[config.mk]
export PLATFORM = asap7
export DESIGN_NAME = uart_rx_buf_ctrl
export DESIGN_NICKNAME = d
export VERILOG_FILES = /design/src/rtl/uart_rx_buf_ctrl.sv
export SDC_FILE = /design/constraint.sdc
export NUM_CORES = 1
export LEC_CHECK = 0
export BUFFER_PORTS_ARGS = -buffer_cell BUFx3_ASAP7_75t_R
export CAP_MARGIN = 15
export CORE_ASPECT_RATIO = 2
export CORE_MARGIN = 2
export CORE_UTILIZATION = 30
export CORNER = TC
export DETAILED_ROUTE_END_ITERATION = 10
export GPL_TIMING_DRIVEN = 0
export MAX_ROUTING_LAYER = M5
export SLEW_MARGIN = 40
export SYNTH_ARGS = -nofsm -noshare
export SYNTH_HDL_FRONTEND = slang
export SYNTH_SLANG_ARGS = --single-unit
[constraint.sdc]
# times in ps, capacitances in fF
create_clock -name clock -period 410 [get_ports clock]
set_clock_uncertainty 5 [all_clocks]
set_input_delay 20.5 -clock clock [delete_from_list [all_inputs] [get_ports clock]]
set_output_delay 20.5 -clock clock [all_outputs]
set_load 2 [all_outputs]
[src/rtl/uart_rx_buf_ctrl.sv]
// Circular-buffer controller between a UART receiver and a 64x8 single-port RAM.
// Optional almost_full watermark output is enabled by defining UART_RXBUF_WATERMARK_EN.
module uart_rx_buf_ctrl #(
  parameter int ADDR_W     = 6,
  parameter int DATA_W     = 8,
  parameter int CLR_CYCLES = 65
`ifdef UART_RXBUF_WATERMARK_EN
  ,
  parameter int WATERMARK  = 48
`endif
) (
  input  logic              clock,
  input  logic              reset_n,
  input  logic [DATA_W-1:0] rx_data,
  input  logic              rx_valid,
  input  logic              rd_req,
  output logic              rd_ready,
  output logic [DATA_W-1:0] rd_data,
  output logic              rd_valid,
  input  logic              flush,
  input  logic              overrun_clr,
  output logic [ADDR_W:0]   count,
  output logic              empty,
  output logic              full,
  output logic              overrun,
  output logic              busy,
  output logic [ADDR_W-1:0] ram_addr,
  output logic              ram_wr_en,
  output logic [DATA_W-1:0] ram_data_in,
  output logic              ram_clear,
  input  logic [DATA_W-1:0] ram_data_out,
`ifdef UART_RXBUF_WATERMARK_EN
  output logic              almost_full,
`endif
  output logic [1:0]        dbg_state
);

  localparam int CNT_W = ADDR_W + 1;
  localparam int DEPTH = 1 << ADDR_W;
  localparam int CLR_W = $clog2(CLR_CYCLES);
  localparam logic [CNT_W-1:0] DEPTH_C  = CNT_W'(DEPTH);
  localparam logic [CLR_W-1:0] CLR_LAST = CLR_W'(CLR_CYCLES - 2);

  typedef enum logic [1:0] {
    IDLE     = 2'd0,
    RD_WAIT  = 2'd1,
    CLR_REQ  = 2'd2,
    CLR_WAIT = 2'd3
  } state_t;

  state_t              state;
  logic [ADDR_W-1:0]   wr_ptr;
  logic [ADDR_W-1:0]   rd_ptr;
  logic [CLR_W-1:0]    clr_cnt;
  logic [DATA_W-1:0]   pend_data;
  logic                pend_valid;
  logic                rd_pend;
  logic [CNT_W-1:0]    count_nxt;

  logic wr_fire;
  logic rd_issue;
  logic rd_done;
  logic flush_take;
  logic rx_drop;

  // Valid/ready: a consumer read is accepted on a rising edge where rd_req && rd_ready;
  // the byte comes back later as a single-cycle rd_valid strobe with rd_data.
  assign busy       = (state == CLR_REQ) || (state == CLR_WAIT);
  assign empty      = (count == '0);
  assign full       = (count == DEPTH_C);
  assign rd_ready   = (state == IDLE) && !empty && !rd_pend;
  assign wr_fire    = pend_valid && !full && ((state == IDLE) || (state == RD_WAIT));
  assign rd_issue   = (state == IDLE) && !wr_fire && rd_pend && !empty;
  assign rd_done    = (state == RD_WAIT);
  assign flush_take = flush && !busy;
  assign rx_drop    = rx_valid && pend_valid && !wr_fire && !flush_take;

  // The RAM port idles as a read of rd_ptr; a write borrows it only when pend drains.
  assign ram_wr_en   = wr_fire;
  assign ram_addr    = wr_fire ? wr_ptr : rd_ptr;
  assign ram_data_in = pend_data;
  assign ram_clear   = (state == CLR_REQ);
  assign dbg_state   = state;

  always_comb begin
    count_nxt = count;
    if (!flush_take) begin
      if ((state == CLR_WAIT) && (clr_cnt == CLR_LAST)) begin
        count_nxt = '0;
      end else if (wr_fire && !rd_done) begin
        count_nxt = count + CNT_W'(1);
      end else if (!wr_fire && rd_done) begin
        count_nxt = count - CNT_W'(1);
      end
    end
  end

  always_ff @(posedge clock or negedge reset_n) begin
    if (!reset_n) begin
      state      <= IDLE;
      wr_ptr     <= '0;
      rd_ptr     <= '0;
      count      <= '0;
      clr_cnt    <= '0;
      pend_data  <= '0;
      pend_valid <= 1'b0;
      rd_pend    <= 1'b0;
      rd_data    <= '0;
      rd_valid   <= 1'b0;
      overrun    <= 1'b0;
`ifdef UART_RXBUF_WATERMARK_EN
      almost_full <= 1'b0;
`endif
    end else begin
      count    <= count_nxt;
      rd_valid <= 1'b0;

      // A byte arriving while pend drains simply replaces the drained one.
      if (flush_take) begin
        pend_valid <= 1'b0;
      end else if (rx_valid && !rx_drop) begin
        pend_data  <= rx_data;
        pend_valid <= 1'b1;
      end else if (wr_fire) begin
        pend_valid <= 1'b0;
      end

      if (flush_take) begin
        overrun <= 1'b0;
      end else if (rx_drop) begin
        overrun <= 1'b1;
      end else if (overrun_clr) begin
        overrun <= 1'b0;
      end

      if (flush_take) begin
        rd_pend <= 1'b0;
      end else if (rd_req && rd_ready) begin
        rd_pend <= 1'b1;
      end else if (rd_done) begin
        rd_pend <= 1'b0;
      end

`ifdef UART_RXBUF_WATERMARK_EN
      almost_full <= (flush_take || busy) ? 1'b0 : (count_nxt >= CNT_W'(WATERMARK));
`endif

      if (flush_take) begin
        state <= CLR_REQ;
      end else begin
        if (wr_fire) begin
          wr_ptr <= wr_ptr + ADDR_W'(1);
        end
        case (state)
          IDLE: begin
            if (rd_issue) begin
              state <= RD_WAIT;
            end
          end
          RD_WAIT: begin
            rd_data  <= ram_data_out;
            rd_valid <= 1'b1;
            rd_ptr   <= rd_ptr + ADDR_W'(1);
            state    <= IDLE;
          end
          CLR_REQ: begin
            clr_cnt <= '0;
            state   <= CLR_WAIT;
          end
          CLR_WAIT: begin
            if (clr_cnt == CLR_LAST) begin
              wr_ptr <= '0;
              rd_ptr <= '0;
              state  <= IDLE;
            end else begin
              clr_cnt <= clr_cnt + CLR_W'(1);
            end
          end
          default: state <= IDLE;
        endcase
      end
    end
  end

endmodule

[asap7_excerpts/config.mk]
# From asap7/config.mk (excerpt)
# The design's config.mk overrides what is set with ?=.
export DONT_USE_CELLS          = *x1p*_ASAP7* *xp*_ASAP7*
export DONT_USE_CELLS          += SDF* ICG*
export IO_PLACER_H             ?= M4
export IO_PLACER_V             ?= M5
export MIN_ROUTING_LAYER       ?= M2
export MIN_CLK_ROUTING_LAYER   ?= M4
export MAX_ROUTING_LAYER       ?= M7
[asap7_excerpts/tech.lef]
# From asap7/lef/asap7_tech_1x_201209.lef (excerpt)
LAYER M2
  TYPE ROUTING ;
  DIRECTION HORIZONTAL ;
  WIDTH 0.018 ;
  PITCH 0.045 0.036 ;
END M2
LAYER M3
  TYPE ROUTING ;
  DIRECTION VERTICAL ;
  PITCH 0.036 ;
  WIDTH 0.018 ;
END M3
LAYER M4
  TYPE ROUTING ;
  DIRECTION HORIZONTAL ;
  PITCH 0.048 ;
  WIDTH 0.024 ;
END M4
LAYER M5
  TYPE ROUTING ;
  DIRECTION VERTICAL ;
  PITCH 0.048 ;
  WIDTH 0.024 ;
END M5
LAYER M6
  TYPE ROUTING ;
  DIRECTION HORIZONTAL ;
  PITCH 0.064 ;
  WIDTH 0.032 ;
END M6
LAYER M7
  TYPE ROUTING ;
  DIRECTION VERTICAL ;
  PITCH 0.064 ;
  WIDTH 0.032 ;
  TYPE ROUTING ;
  DIRECTION VERTICAL ;
END M7
# From asap7/lef/asap7sc7p5t_28_R_1x_220121a.lef (excerpt)
SITE asap7sc7p5t
  CLASS CORE ;
  SIZE 0.054 BY 0.270 ;
END asap7sc7p5t
[asap7_excerpts/setRC.tcl]
# From asap7/setRC.tcl (excerpt)
# kohm/um and fF/um, for estimates until the routed wires are extracted.
set_layer_rc -layer M2 -resistance 4.62311E-02 -capacitance 1.84542E-01
set_layer_rc -layer M3 -resistance 3.63251E-02 -capacitance 1.53955E-01
set_layer_rc -layer M4 -resistance 2.03083E-02 -capacitance 1.89434E-01
set_layer_rc -layer M5 -resistance 1.93005E-02 -capacitance 1.71593E-01
set_layer_rc -layer M6 -resistance 1.18619E-02 -capacitance 1.76146E-01
set_layer_rc -layer M7 -resistance 1.25311E-02 -capacitance 1.47030E-01
set_wire_rc -signal -resistance 3.23151E-02 -capacitance 1.73323E-01
set_wire_rc -clock -resistance 5.13971E-02 -capacitance 1.44549E-01
[asap7_excerpts/cells.lib]
/* Excerpt of the cell library that the flow read, with its values unchanged. It holds, for a
   selection of cell families, the type with the most total area after synthesis of run 1. Some
   cells of the worst setup path after layout of run 1 are included. Some of that path's arcs have
   their delay table, with only the index points near the path's slews and loads. Of an arc's
   conditions, only those that set its delay on the path are kept. The other tables are samples, cut
   to their first index points. Units and nominal conditions, the same in each file, are given once.
   Everything else is left out. */
/* asap7/lib/NLDM/asap7sc7p5t_AO_RVT_TT_nldm_211120.lib.gz */
library (asap7sc7p5t_AO_RVT_TT_nldm_211120) {
  delay_model : table_lookup;
  capacitive_load_unit (1,ff);
  leakage_power_unit : "1pW";
  time_unit : "1ps";
  voltage_unit : "1V";
  nom_temperature : 25;
  nom_voltage : 0.7;
  operating_conditions (PVT_0P7V_25C) {
    process : 1;
    temperature : 25;
    voltage : 0.7;
  }
  lu_table_template (delay_template_7x7_x1) {
    variable_1 : input_net_transition;
    variable_2 : total_output_net_capacitance;
  }
  cell (AO21x1_ASAP7_75t_R) {
    area : 0.08748;
    leakage_power () {
      value : 121.333;
    }
    pin (Y) {
      direction : output;
      function : "(A1 * A2) + (B)";
      timing () {
        related_pin : "B";
        timing_sense : positive_unate;
        timing_type : combinational;
        when : "(!A1 * A2)";
        cell_fall (delay_template_7x7_x1) {
          index_1 ("5, 10, 20, 40");
          index_2 ("0.72, 1.44");
          values ( \
            "20.81, 23.8612", \
            "22.0584, 25.1099", \
            "24.6174, 27.6486", \
            "28.9417, 32.0751" \
          );
        }
      }
    }
    pin (A1) {
      direction : input;
      capacitance : 0.556025;
      rise_capacitance : 0.556025;
      fall_capacitance : 0.547479;
    }
    pin (A2) {
      direction : input;
      capacitance : 0.57002;
      rise_capacitance : 0.57002;
      fall_capacitance : 0.56961;
    }
    pin (B) {
      direction : input;
      capacitance : 0.570737;
      rise_capacitance : 0.56451;
      fall_capacitance : 0.570737;
    }
  }
}
/* asap7/lib/NLDM/asap7sc7p5t_INVBUF_RVT_TT_nldm_220122.lib.gz */
library (asap7sc7p5t_INVBUF_RVT_TT_nldm_211120) {
  lu_table_template (delay_template_7x7_x1) {
    variable_1 : input_net_transition;
    variable_2 : total_output_net_capacitance;
  }
  cell (BUFx3_ASAP7_75t_R) {
    area : 0.08748;
    pin (Y) {
      direction : output;
      function : "A";
      timing () {
        related_pin : "A";
        timing_sense : positive_unate;
        timing_type : combinational;
        cell_fall (delay_template_7x7_x1) {
          index_1 ("20, 40, 80");
          index_2 ("1.44, 2.88");
          values ( \
            "22.0225, 24.2364", \
            "28.2286, 30.5576", \
            "36.802, 39.3076" \
          );
        }
      }
    }
    pin (A) {
      direction : input;
      capacitance : 0.62959;
      rise_capacitance : 0.62959;
      fall_capacitance : 0.629566;
    }
  }
  cell (INVx1_ASAP7_75t_R) {
    area : 0.04374;
    leakage_power () {
      value : 51.1588;
    }
    pin (Y) {
      direction : output;
      function : "!A";
      timing () {
        related_pin : "A";
        timing_sense : negative_unate;
        timing_type : combinational;
        cell_rise (delay_template_7x7_x1) {
          index_1 ("5, 10, 20");
          index_2 ("1.44, 2.88");
          values ( \
            "9.84125, 15.5755", \
            "11.6159, 17.3129", \
            "15.2686, 21.1646" \
          );
        }
      }
    }
    pin (A) {
      direction : input;
      capacitance : 0.619928;
      rise_capacitance : 0.619928;
      fall_capacitance : 0.619647;
    }
  }
}
/* asap7/lib/NLDM/asap7sc7p5t_SEQ_RVT_TT_nldm_220123.lib */
library (asap7sc7p5t_SEQ_RVT_TT_nldm_220123) {
  power_lut_template (passive_power_template_7x1) {
    variable_1 : input_transition_time;
  }
  cell (DFFASRHQNx1_ASAP7_75t_R) {
    area : 0.37908;
    leakage_power () {
      value : 288.555;
    }
    pin (QN) {
      direction : output;
      function : "IQN";
    }
    pin (CLK) {
      direction : input;
      capacitance : 0.462899;
      rise_capacitance : 0.462899;
      fall_capacitance : 0.461096;
      internal_power () {
        when : "(!D * !RESETN * !SETN * !QN)";
        rise_power (passive_power_template_7x1) {
          index_1 ("5, 10, 20");
          values ( \
            "0.267014, 0.264108, 0.259228" \
          );
        }
      }
    }
    pin (D) {
      direction : input;
      capacitance : 0.561679;
      rise_capacitance : 0.561679;
      fall_capacitance : 0.558755;
    }
    pin (RESETN) {
      direction : input;
      capacitance : 0.73979;
      rise_capacitance : 0.73979;
      fall_capacitance : 0.737324;
    }
    pin (SETN) {
      direction : input;
      capacitance : 1.07945;
      rise_capacitance : 1.07724;
      fall_capacitance : 1.07945;
    }
    ff (IQN,IQNN) {
      clear : "!SETN";
      clocked_on : "CLK";
      next_state : "!D";
      preset : "!RESETN";
    }
  }
}
/* asap7/lib/NLDM/asap7sc7p5t_SIMPLE_RVT_TT_nldm_211120.lib.gz */
library (asap7sc7p5t_SIMPLE_RVT_TT_nldm_211120) {
  lu_table_template (delay_template_7x7_x1) {
    variable_1 : input_net_transition;
    variable_2 : total_output_net_capacitance;
  }
  power_lut_template (power_template_7x7_x1) {
    variable_1 : input_transition_time;
    variable_2 : total_output_net_capacitance;
  }
  cell (AND2x2_ASAP7_75t_R) {
    area : 0.08748;
    leakage_power () {
      value : 149.786;
    }
    pin (Y) {
      direction : output;
      function : "(A * B)";
      internal_power () {
        related_pin : "B";
        rise_power (power_template_7x7_x1) {
          index_1 ("5, 10");
          index_2 ("1.44, 2.88, 5.76");
          values ( \
            "0.175097, 0.183024, 0.191141", \
            "0.171715, 0.179555, 0.187858" \
          );
        }
      }
    }
    pin (A) {
      direction : input;
      capacitance : 0.483326;
      rise_capacitance : 0.483326;
      fall_capacitance : 0.470103;
    }
    pin (B) {
      direction : input;
      capacitance : 0.526322;
      rise_capacitance : 0.526025;
      fall_capacitance : 0.526322;
    }
  }
  cell (XNOR2x2_ASAP7_75t_R) {
    area : 0.16038;
    pin (Y) {
      direction : output;
      function : "(A * B) + (!A * !B)";
      timing () {
        related_pin : "B";
        timing_sense : negative_unate;
        timing_type : combinational;
        when : "!A";
        cell_rise (delay_template_7x7_x1) {
          index_1 ("10, 20, 40");
          index_2 ("1.44, 2.88, 5.76");
          values ( \
            "29.7374, 33.0178, 39.0257", \
            "32.7222, 36.0274, 42.0367", \
            "37.669, 40.9712, 46.978" \
          );
        }
      }
    }
    pin (A) {
      direction : input;
      capacitance : 0.972655;
      rise_capacitance : 0.968393;
      fall_capacitance : 0.972655;
    }
    pin (B) {
      direction : input;
      capacitance : 0.940348;
      rise_capacitance : 0.940348;
      fall_capacitance : 0.83577;
    }
  }
}
# Cells and area after synthesis of run 1, for the excerpt's cell types
# synth_cells_by_type
cell_type	count	area_um2
DFFASRHQNx1	48	18.196
AND2x2	29	2.537
INVx1	42	1.837
AO21x1	17	1.487
XNOR2x2	4	0.642
BUFx3	2	0.175
types not in the excerpt (35)	133	14.828
total	275	39.701

# Worst setup path after layout of run 1, arc by arc
# With extracted wires. A load is pins plus wire; the timer also models wire resistance, so a delay can differ from the table's value at that load.
# layout_path_start
kind	reg-to-reg
launch_clk_at_ps	59.0
# layout_path_arcs
cell_type	arc	edge_in_out	input_wire_delay_ps	in_slew_ps	output_load_fF	cell_delay_ps	t_out_ps
DFFASRHQNx1	CLK->QN	rise->fall	0.0	27.7	6.54	90.5	149.5
AND2x2	A->Y	fall->fall	0.6	63.6	3.14	41.6	191.7
NAND3x2	C->Y	fall->rise	0.4	17.4	9.50	35.1	227.2
NAND2x2	B->Y	rise->fall	1.8	56.6	1.69	15.1	244.0
INVx1	A->Y	fall->rise	0.2	18.1	1.54	15.0	259.2
FAx1	CI->CON	rise->fall	0.1	18.2	1.50	22.9	282.3
BUFx3	A->Y	fall->fall	0.1	40.5	1.94	29.1	311.5
OR3x1	C->Y	fall->fall	0.3	10.4	0.61	28.6	340.4
AO21x1	B->Y	fall->fall	0.0	11.0	0.69	22.2	362.6
OA21x2	B->Y	fall->fall	0.1	10.3	1.17	18.2	380.8
XNOR2x2	B->Y	fall->rise	0.2	10.4	0.52	27.8	408.7
AO22x1	B2->Y	rise->rise	0.0	9.0	0.90	22.6	431.3
# layout_capture
arrival_time_ps	431.5
required_time_ps	445.9
setup_slack_ps	14.5

==> impl_metrics.py, run 1 <==
metrics = {
    "run_status": {
        "outcome": "completed",
    },
    "sta": {
        "min_period_ps": 395.5,
        "period_share_pct": 96.47,
        "setup_tns_ps": 0,
        "rsz0062_at_grt": "false",
        "worst_pin_slew_ps": 166.8,
        "slew_viol_final": 0,
        "setup_violations": 0,
        "max_freq_mhz": 2528,
        "max_slew_margin_pct": 47.88,
        "worst_hold_slack_ps": 5.079,
        "hold_viol_final": 0,
    },
    "hold_path": {
        "whs_endpoint": "rd_data[0]",
        "min_path_cells": 4,
        "worstHoldStart": "ram_data_out[0]",
        "hp-class": "in -> reg",
    },
    "global_route": {
        "grt_max_degree": 37,
        "grt_usage_pct": 6.086,
        "grt_pass1_vias": 2923,
        "grt_pass1_wl_um": 1482,
        "gr-total-overflow": 0,
    },
    "synth": {
        "yosysMostFrequentCell": "DFFASRHQNx1",
        "synth_seq_cells": 48,
        "synth.top_cells.by_count": "48 x DFFASRHQNx1, 42 x INVx1, 29 x AND2x2, 17 x AO21x1, 16 x NOR2x1",
        "synth_cell_types": 41,
        "synth_ff_type": "DFFASRHQNx1",
        "avgSynthCellArea_um2": 0.1444,
        "postSynthCellCount": 275,
        "synthTopCellsByArea": "DFFASRHQNx1 46%, AND2x2 6.4%, INVx1 4.6%",
        "ys_warn_count": 1,
        "yosys.area.top_type": "DFFASRHQNx1",
        "seq_area_frac_synth_pct": 45.83,
        "netlist_area_um2": 39.70,
        "async_flop_share_pct": 100.0,
        "synth_top_area_share_pct": 45.83,
    },
    "cells_and_area": {
        "syn2layout_area_growth_pct": 36.17,
        "fillers": 655,
        "nets": 449,
        "drive_gt1_share_pct": 44.03,
        "seq_area_um2": 18.20,
        "antenna_cells": 0,
        "multiInputGateArea_um2": 18.01,
    },
    "power_and_ir_drop": {
        "seqPwrFrac_pct": 36.1,
        "combPwrFrac_pct": 52.3,
        "power-per-cell-area_nw_per_um2": 12920,
        "switching_share_pct": 37.69,
        "power.internal_uw": 435.2,
        "leakagePower_nw": 42.44,
        "clkPwrFrac_pct": 11.6,
        "switching_power_uw": 263.3,
        "ir_drop_v": 0.002089,
        "fin_total_pwr_uw": 698.6,
    },
    "setup_path": {
        "start_kind": "register",
        "reg2reg_depth": 11,
        "critPathSlowestCell": "DFFASRHQNx1",
        "required_ps": 446,
        "critPathMaxStageDelay_ps": 90,
        "critPathLaunch": "count[0]",
        "critPathMaxFanout": 7,
        "r2r_start": "count[0]",
        "reg2reg_slack_ps": 14,
        "cp-end-kind": "register",
        "path_class": "reg -> reg",
        "worst_ep_arrival_time_ps": 431,
        "path_cells": "AND2x2, NAND3x2, NAND2x2, INVx1, FAx1, BUFx3, OR3x1, AO21x1, OA21x2, XNOR2x2, AO22x1",
        "reg2reg_to": "count[4]",
    },
    "clock_network": {
        "cts_tree": "built",
        "clock_latency_ps": 59,
        "clk_pin_slew_ps": 28,
        "htree_num_levels": 2,
        "cts.sinks": 48,
        "cts-root-buf": "BUFx4",
        "ctsLongestPathBuffers": 2,
        "cts_resized": 0,
        "numCtsBuffers": 5,
    },
    "die": {
        "io_pins": 61,
        "start_util_pct": 30.97,
        "core_um2": 128.2,
        "die_w_um": 12.13,
        "fp-row-count": 59,
        "die-height_um": 20.27,
        "dieArea_um2": 245.9,
    },
    "detailed_routing": {
        "wl_um": 935,
        "antenna_left": 0,
        "drt_iter0_drc": 35,
        "via_count": 2925,
        "drc": 0,
        "wl_per_cell_um": 1.716,
        "drt_first_pass_iters": 4,
        "vias_per_cell": 5.367,
    },
    "flow_run": {
        "cap_violations": 0,
    },
    "placement": {
        "dp_hpwl_um": 709.9,
        "gp_congestion": 0.5701,
        "portBuffers": 59,
    },
}
## worst max-delay path: cells and delay by family (launching register included)
kind / cells / cell delay, ps
AND/OR/NAND/NOR: 4 / 120
flip-flops: 1 / 90
AO/OA/AOI/OAI: 3 / 63
adder cells (fa/ha/maj): 1 / 23
buffers and inverters: 2 / 44
XOR/XNOR: 1 / 28
## worst max-delay path by stage
stage                          end
after detailed placement  count[6]
after global routing      count[4]
final                     count[4]
after floorplan           count[6]
after CTS                 count[6]
after global placement    count[6]
## registers in the layout, summed over array words and instances, names as in the netlist
| register | cells |
|---|---|
| wr_ptr | 6 |
| pend_valid | 1 |
| rd_data | 8 |
| rd_ptr | 6 |
| rd_valid | 1 |
| ram_data_in | 8 |
| rd_pend | 1 |
| dbg_state | 2 |
| overrun | 1 |
| count | 7 |
| clr_cnt | 7 |
## timing repair
action,in CTS,in global routing
setup buffers,3,2
hold buffers,33,0
hold endpoints to repair,68,0
setup endpoints to repair,2,1
pin swaps,1,0
cloned,0,0
## per-layer routing
metal | vias up | GRT usage [%] | part of all wire (%) | wire length, um
M1 | 1138 | - | - | -
M2 | 1606 | 7.964 | 31 | 291
M3 | 139 | 10.87 | 56 | 522
M4 | 42 | 1.348 | 6.5 | 61
M5 | 0 | 2.318 | 6.4 | 60
M6 | 0 | - | 0 | 0
M7 | - | - | 0 | 0
## power groups by stage
stage	registers (mW)	clock network [mW]	logic, mW
final	0.252	0.0812	0.365
after global routing	0.256	0.0866	0.385
after CTS	0.253	0.0830	0.366
after detailed placement	0.260	0	0.352
after global placement	0.259	0	0.350
after floorplan	0.252	0	0.254
## placed cells by master, fill, tap and decap left out, types with 2 or more instances in the layout
| cell | count |
|---|---|
| BUFx3 | 66 |
| DFFASRHQNx1 | 48 |
| TIEHIx1 | 48 |
| INVx1 | 42 |
| BUFx2 | 42 |
| AND2x2 | 29 |
| AO21x1 | 17 |
| NOR2x1 | 16 |
| AND3x1 | 13 |
| OA21x2 | 12 |
| NAND2x1 | 8 |
| AOI21x1 | 8 |
| AO21x2 | 8 |
| OR3x1 | 7 |
| OAI21x1 | 7 |
| BUFx4 | 5 |
| OR5x1 | 4 |
| XNOR2x2 | 4 |
| OR4x1 | 4 |
| XOR2x2 | 4 |
| AO32x1 | 4 |
| AOI22x1 | 3 |
| INVx3 | 2 |
| NAND3x2 | 2 |
| INVx6 | 2 |
| NAND2x2 | 2 |
| BUFx6f | 2 |
| XNOR2x1 | 2 |
| AO22x1 | 2 |
## layout make-up
cell class | instances | area share [%]
Sequential cell | 48 | 33.66
Multi-Input combinational cell | 168 | 33.31
Timing Repair Buffer | 97 | 14.81
Tap cell | 118 | 6.365
Inverter | 45 | 3.964
Tie cell | 48 | 3.883
Buffer | 13 | 2.427
Clock buffer | 7 | 1.456
Clock inverter | 1 | 0.1348
## kinds of logic after synthesis
kind of cell / after synthesis / share of synthesized area [%]
AOI/OAI and AO/OA: 63 / 17.11
xor gates and xnor gates: 11 / 4.554
adders and majority gates: 1 / 0.5141
buffers and inverters: 58 / 8.704
DFF: 48 / 45.83
other: 1 / 0.1102
and+or+nand+nor: 93 / 23.17
## per-stage QoR
stage	setup slack [ps]	cell area [um2]	std cells	util [%]
after floorplan	12.88	41.76	322	-
after CTS	5.632	53.89	543	42.04
final	14.46	54.06	545	42.18
after global placement	-19.95	50.36	499	39.29
after detailed placement	-21.95	50.36	499	39.29
after global routing	6.114	54.06	545	42.18
No activity file was read; power rests on OpenSTA's default activity.
==> inputs of run 2 (changes only) <==
- CTS_BUF_LIST: unset -> BUFx2_ASAP7_75t_R BUFx4_ASAP7_75t_R BUFx8_ASAP7_75t_R
==> run 2 against run 1 <==
Effect of this change:
- worst setup slack improved by 0.68 ps
- count of clock-buffer cells in the layout decreased by 1
- routed wire length is 0.53% lower
- register-to-register slack about the same
- die area did not move
- final area down 0.40%
- first-iteration DRC count up 5.7%
- critical path depth stayed put
- largest cell class unchanged
- largest power group unchanged
==> impl_metrics.py, run 2 (synthesis results as in run 1) <==
metrics = {
    "placement": {
        "place_area_um2": 50.36,
        "place_inst": 499,
        "gp_congestion": 0.5701,
        "dp_hpwl_um": 709.9,
        "dp_slack_ps": -21.95,
        "portBuffers": 59,
    },
    "die": {
        "io_pins": 61,
        "fp-row-count": 59,
        "core_um2": 128.2,
        "die_w_um": 12.13,
        "dieArea_um2": 245.9,
        "die-height_um": 20.27,
        "start_util_pct": 30.97,
    },
    "run_status": {
        "outcome": "completed",
    },
    "cells_and_area": {
        "final_cell_area_um2": 53.84,
        "drive_gt1_share_pct": 43.90,
        "final_common_cell": "BUFx3",
        "fillers": 651,
        "stdcell_count": 544,
        "nets": 448,
        "syn2layout_area_growth_pct": 35.62,
        "utilization_pct": 42.01,
        "antenna_cells": 0,
        "final_cell_mix": "66 x BUFx3, 48 x DFFASRHQNx1, 48 x TIEHIx1",
    },
    "setup_path": {
        "critPathMaxFanout": 7,
        "reg2reg_slack_ps": 15,
        "worst_ep_arrival_time_ps": 431,
        "start_kind": "register",
        "path_class": "reg -> reg",
        "required_ps": 446,
        "cp-end-kind": "register",
    },
    "clock_network": {
        "clk_pin_slew_ps": 28,
        "cts-root-buf": "BUFx4",
        "htree_num_levels": 2,
        "numCtsBuffers": 5,
        "cts_tree": "built",
        "cts.sinks": 48,
        "ctsLongestPathBuffers": 2,
        "clock_latency_ps": 59,
    },
    "detailed_routing": {
        "wl_um": 930,
        "wl_per_cell_um": 1.710,
        "drt_iter0_drc": 37,
        "vias_per_cell": 5.362,
        "drc": 0,
        "antenna_left": 0,
        "drt_first_pass_iters": 4,
        "via_count": 2917,
    },
    "global_route": {
        "gr-total-overflow": 0,
        "grt_max_degree": 34,
        "grt_pass1_wl_um": 1475,
        "grt_usage_pct": 6.057,
        "grt_pass1_vias": 2916,
    },
    "power_and_ir_drop": {
        "switching_power_uw": 262.7,
        "power-per-cell-area_nw_per_um2": 12780,
        "leakagePower_nw": 42.12,
        "power.internal_uw": 425.6,
        "combPwrFrac_pct": 53.0,
        "switching_share_pct": 38.16,
        "seqPwrFrac_pct": 36.6,
        "ir_drop_v": 0.002125,
        "clkPwrFrac_pct": 10.4,
    },
    "sta": {
        "rsz0062_at_grt": "false",
        "max_freq_mhz": 2533,
        "setup_tns_ps": 0,
        "max_slew_margin_pct": 52.04,
        "period_share_pct": 96.31,
        "hold_viol_final": 0,
        "setup_violations": 0,
        "slew_viol_final": 0,
        "worst_pin_slew_ps": 153.5,
        "setup_ws_ps": 15.14,
        "min_period_ps": 394.9,
    },
    "flow_run": {
        "cap_violations": 0,
    },
    "hold_path": {
        "hp-class": "in -> async",
    },
}
-- run 2: through the flow --
| step | hold WS, ps | power (mW) |
|---|---|---|
| after global placement | 42.00 | 0.6091 |
| after global routing | 1.803 | 0.7184 |
| after floorplan | -5.663 | 0.5060 |
| after detailed placement | 42.32 | 0.6128 |
| after CTS | 0.6196 | 0.6922 |
| final | 0.1645 | 0.6883 |
-- run 2: timing repair --
item | in CTS | in global routing
hold buffers | 32 | 0
hold endpoints to repair | 68 | 0
pin swaps | 1 | 0
setup buffers | 3 | 2
endpoints found under the setup margin | 2 | 1
gates resized for setup | 0 | 0
-- run 2: worst paths after layout --
| check | startpoint | end | cells after the start |
|---|---|---|---|
| worst min register to register | clr_cnt[6] | clr_cnt[6] | 1 |
| worst min-delay path | reset_n | rd_ptr[3] | 4 |
| min in group clock | ram_data_out[0] | rd_data[0] | 4 |
| worst max register to register | count[0] | count[4] | 11 |
| worst max-delay path | count[0] | count[4] | 11 |
| max in group asynchronous | reset_n | rd_data[2] | 5 |
-- run 2: power by group through the flow --
stage               Sequential (mW)  Clock, mW  Combinational, mW
floorplan                     0.252          0              0.254
global placement              0.259          0              0.350
detailed placement            0.260          0              0.352
CTS                           0.253     0.0733              0.366
global route                  0.256     0.0770              0.385
finish                        0.252     0.0715              0.365
-- run 2: worst max-delay path, cell delays in order, from the launching register on --
cell and delay, ps:
DFFASRHQNx1 90, AND2x2 42, NAND3x2 35, NAND2x2 15, INVx1 15, FAx1 23, BUFx3 29, OR3x1 29
AO21x1 22, OA21x2 18, XNOR2x2 28, AO22x1 23
-- run 2: metal layers --
metal  vias to the layer above  GRT usage (%)  routed length (um)
M1                        1137              -                   -
M2                        1606          7.892                 292
M3                         130          10.83                 518
M4                          44          1.348                  58
M5                           0          2.318                  60
M6                           0              -                   0
M7                           -              -                   0
-- run 2: area by class of cell --
type	count	area, um2	share of cell area, %
Clock inverter	2	0.1312	0.2437
Multi-Input combinational cell	168	18.01	33.44
Tap cell	118	3.441	6.390
Buffer	13	1.312	2.437
Sequential cell	48	18.20	33.79
Timing Repair Buffer	96	7.932	14.73
Inverter	45	2.143	3.981
Clock buffer	6	0.5832	1.083
Tie cell	48	2.100	3.899
==> inputs of run 3 (changes only) <==
- ABC_AREA: unset -> 1
==> run 3 against run 2 <==
Effect of this change:
- routed wire length grew 3.8%
- global-route usage grew 0.10 points
- worst hold slack gained 4.1 ps
- largest cell class is now multi-input combinational cells
- sequential share of layout area shrank 1.6 points
- first-iteration DRC count grew to 2.9 times the previous value
- area after synthesis grew 4.6%
- final area grew 4.8%
- power grew 35%
- critical path type unchanged
==> impl_metrics.py, run 3 <==
metrics = {
    "detailed_routing": {
        "drc": 0,
        "vias_per_cell": 5.333,
        "drt_iter0_drc": 107,
        "wl_um": 965,
        "via_count": 3141,
        "drt_first_pass_iters": 4,
        "wl_per_cell_um": 1.638,
        "antenna_left": 0,
    },
    "synth": {
        "synth_cell_types": 34,
        "synth.top_cells.by_count": "55 x INVx1, 48 x DFFASRHQNx1, 42 x NOR2x1, 38 x AO21x1, 18 x OAI21x1",
        "avgSynthCellArea_um2": 0.1348,
        "async_flop_share_pct": 100.0,
        "synth_ff_type": "DFFASRHQNx1",
        "netlist_area_um2": 41.52,
        "yosys.area.top_type": "DFFASRHQNx1",
        "postSynthCellCount": 308,
        "synth_seq_cells": 48,
        "seq_area_frac_synth_pct": 43.82,
        "yosysMostFrequentCell": "INVx1",
        "ys_warn_count": 1,
        "synth_top_area_share_pct": 43.82,
        "synthTopCellsByArea": "DFFASRHQNx1 44%, NOR2x1 8.8%, AO21x1 8.0%",
    },
    "hold_path": {
        "hp-class": "in -> reg",
        "min_path_cells": 4,
    },
    "cells_and_area": {
        "nets": 489,
        "fillers": 736,
        "syn2layout_area_growth_pct": 35.95,
        "final_cell_mix": "62 x BUFx3, 55 x INVx1, 49 x BUFx2",
        "stdcell_count": 589,
        "drive_gt1_share_pct": 34.69,
        "antenna_cells": 0,
        "final_common_cell": "BUFx3",
    },
    "sta": {
        "period_share_pct": 94.40,
        "max_freq_mhz": 2584,
        "hold_viol_final": 0,
        "worst_pin_slew_ps": 165.0,
        "setup_violations": 0,
        "rsz0062_at_grt": "false",
        "slew_viol_final": 0,
        "min_period_ps": 387.0,
        "max_slew_margin_pct": 48.45,
        "setup_tns_ps": 0,
    },
    "clock_network": {
        "cts_resized": 0,
        "numCtsBuffers": 5,
        "cts-root-buf": "BUFx4",
        "htree_num_levels": 2,
        "cts_setup_buffers": 0,
        "ctsLongestPathBuffers": 2,
        "cts_tree": "built",
        "clock_latency_ps": 60,
        "cts.sinks": 48,
        "clk_pin_slew_ps": 29,
    },
    "setup_path": {
        "cp-end-kind": "register",
        "reg2reg_depth": 13,
        "critPathMaxFanout": 10,
        "start_kind": "register",
        "path_class": "reg -> reg",
        "required_ps": 451,
        "worst_ep_arrival_time_ps": 428,
    },
    "die": {
        "io_pins": 61,
        "die_w_um": 12.32,
        "start_util_pct": 30.52,
        "fp-row-count": 61,
        "dieArea_um2": 254.2,
        "die-height_um": 20.64,
        "core_um2": 136.1,
    },
    "global_route": {
        "grt_pass1_vias": 3228,
        "grt_max_degree": 36,
        "grt_usage_pct": 6.159,
        "grt_pass1_wl_um": 1548,
        "gr-total-overflow": 0,
    },
    "placement": {
        "gp_congestion": 0.6198,
        "portBuffers": 60,
        "dp_hpwl_um": 745.4,
        "place_inst": 537,
    },
    "power_and_ir_drop": {
        "ir_drop_v": 0.003432,
        "leakagePower_nw": 38.43,
        "power-per-cell-area_nw_per_um2": 16470,
    },
    "run_status": {
        "outcome": "completed",
    },
    "flow_run": {
        "cap_violations": 0,
    },
}
[run 3: layer usage]
layer	track usage [%]	wire length, um	vias up
M5	2.340	62	0
M1	-	-	1236
M6	-	0	0
M2	7.703	290	1736
M7	-	0	-
M3	11.43	554	123
M4	1.134	56	46
[run 3: what timing repair did]
item / 4_1_cts / 5_1_grt
hold buffers: 44 / 0
endpoints found under the setup margin: 0 / 0
hold endpoints to repair: 67 / 0
[run 3: logic make-up after synthesis]
| family | share of synthesized area [%] |
|---|---|
| compound gates | 20.61 |
| xor+xnor | 2.739 |
| buf+inv | 8.883 |
| fa+ha+maj | 0.4916 |
| simple gates | 23.35 |
| flops | 43.82 |
| other cells | 0.1053 |
[run 3: power by group]
group | switching [mW] | leakage, nW | internal [mW] | total [mW]
clock network | 0.0477 | 1.04 | 0.0330 | 0.0807
logic | 0.313 | 29.4 | 0.268 | 0.581
registers | 0.0507 | 8.02 | 0.217 | 0.268
total | 0.411 | 38.4 | 0.518 | 0.930
[run 3: worst paths after layout]
check | startpoint | to | slack (ps)
max reg2reg | count[0] | count[6] | 23
max | count[0] | count[6] | 23
max in group asynchronous | reset_n | ram_data_in[5] | 318
min | rd_req | rd_pend | 4
min reg2reg | rd_ptr[5] | rd_ptr[5] | 60
min in group asynchronous | reset_n | clr_cnt[4] | 20
[run 3: cell type report]
cell class | count | area, um2 | share of cell area, %
plain buffers | 10 | 0.9769 | 1.730
clock buffers | 6 | 0.6853 | 1.214
clock inverters | 2 | 0.1750 | 0.3099
inverters | 59 | 2.712 | 4.804
multi-input cells | 190 | 19.60 | 34.71
flip-flops and latches | 48 | 18.20 | 32.23
well taps | 122 | 3.558 | 6.302
tie cells | 48 | 2.100 | 3.719
repair buffers | 104 | 8.456 | 14.98
[run 3: stage by stage]
stage	utilization (%)	power (mW)	hold WS (ps)	area, um2	setup slack [ps]
after global routing	41.49	0.9708	3.646	56.45	5.071
after floorplan	-	0.7055	-5.663	43.58	49.97
after CTS	41.49	0.9390	3.252	56.45	20.50
final	41.49	0.9296	4.257	56.45	22.96
after detailed placement	38.50	0.8497	39.05	52.39	19.60
after global placement	38.50	0.8442	38.95	52.39	21.92
[run 3: worst max-delay path: stages, from the launching register on]
cell and delay [ps]:
DFFASRHQNx1 88, NAND2x1 32, NOR2x1 22, AOI21x1 18
BUFx6f 26, NAND2x2 27, INVx3 24, FAx1 21
INVx1 20, AOI21x1 19, NAND2x1 18, OAI21x1 15
AND2x2 23, OAI21x1 11
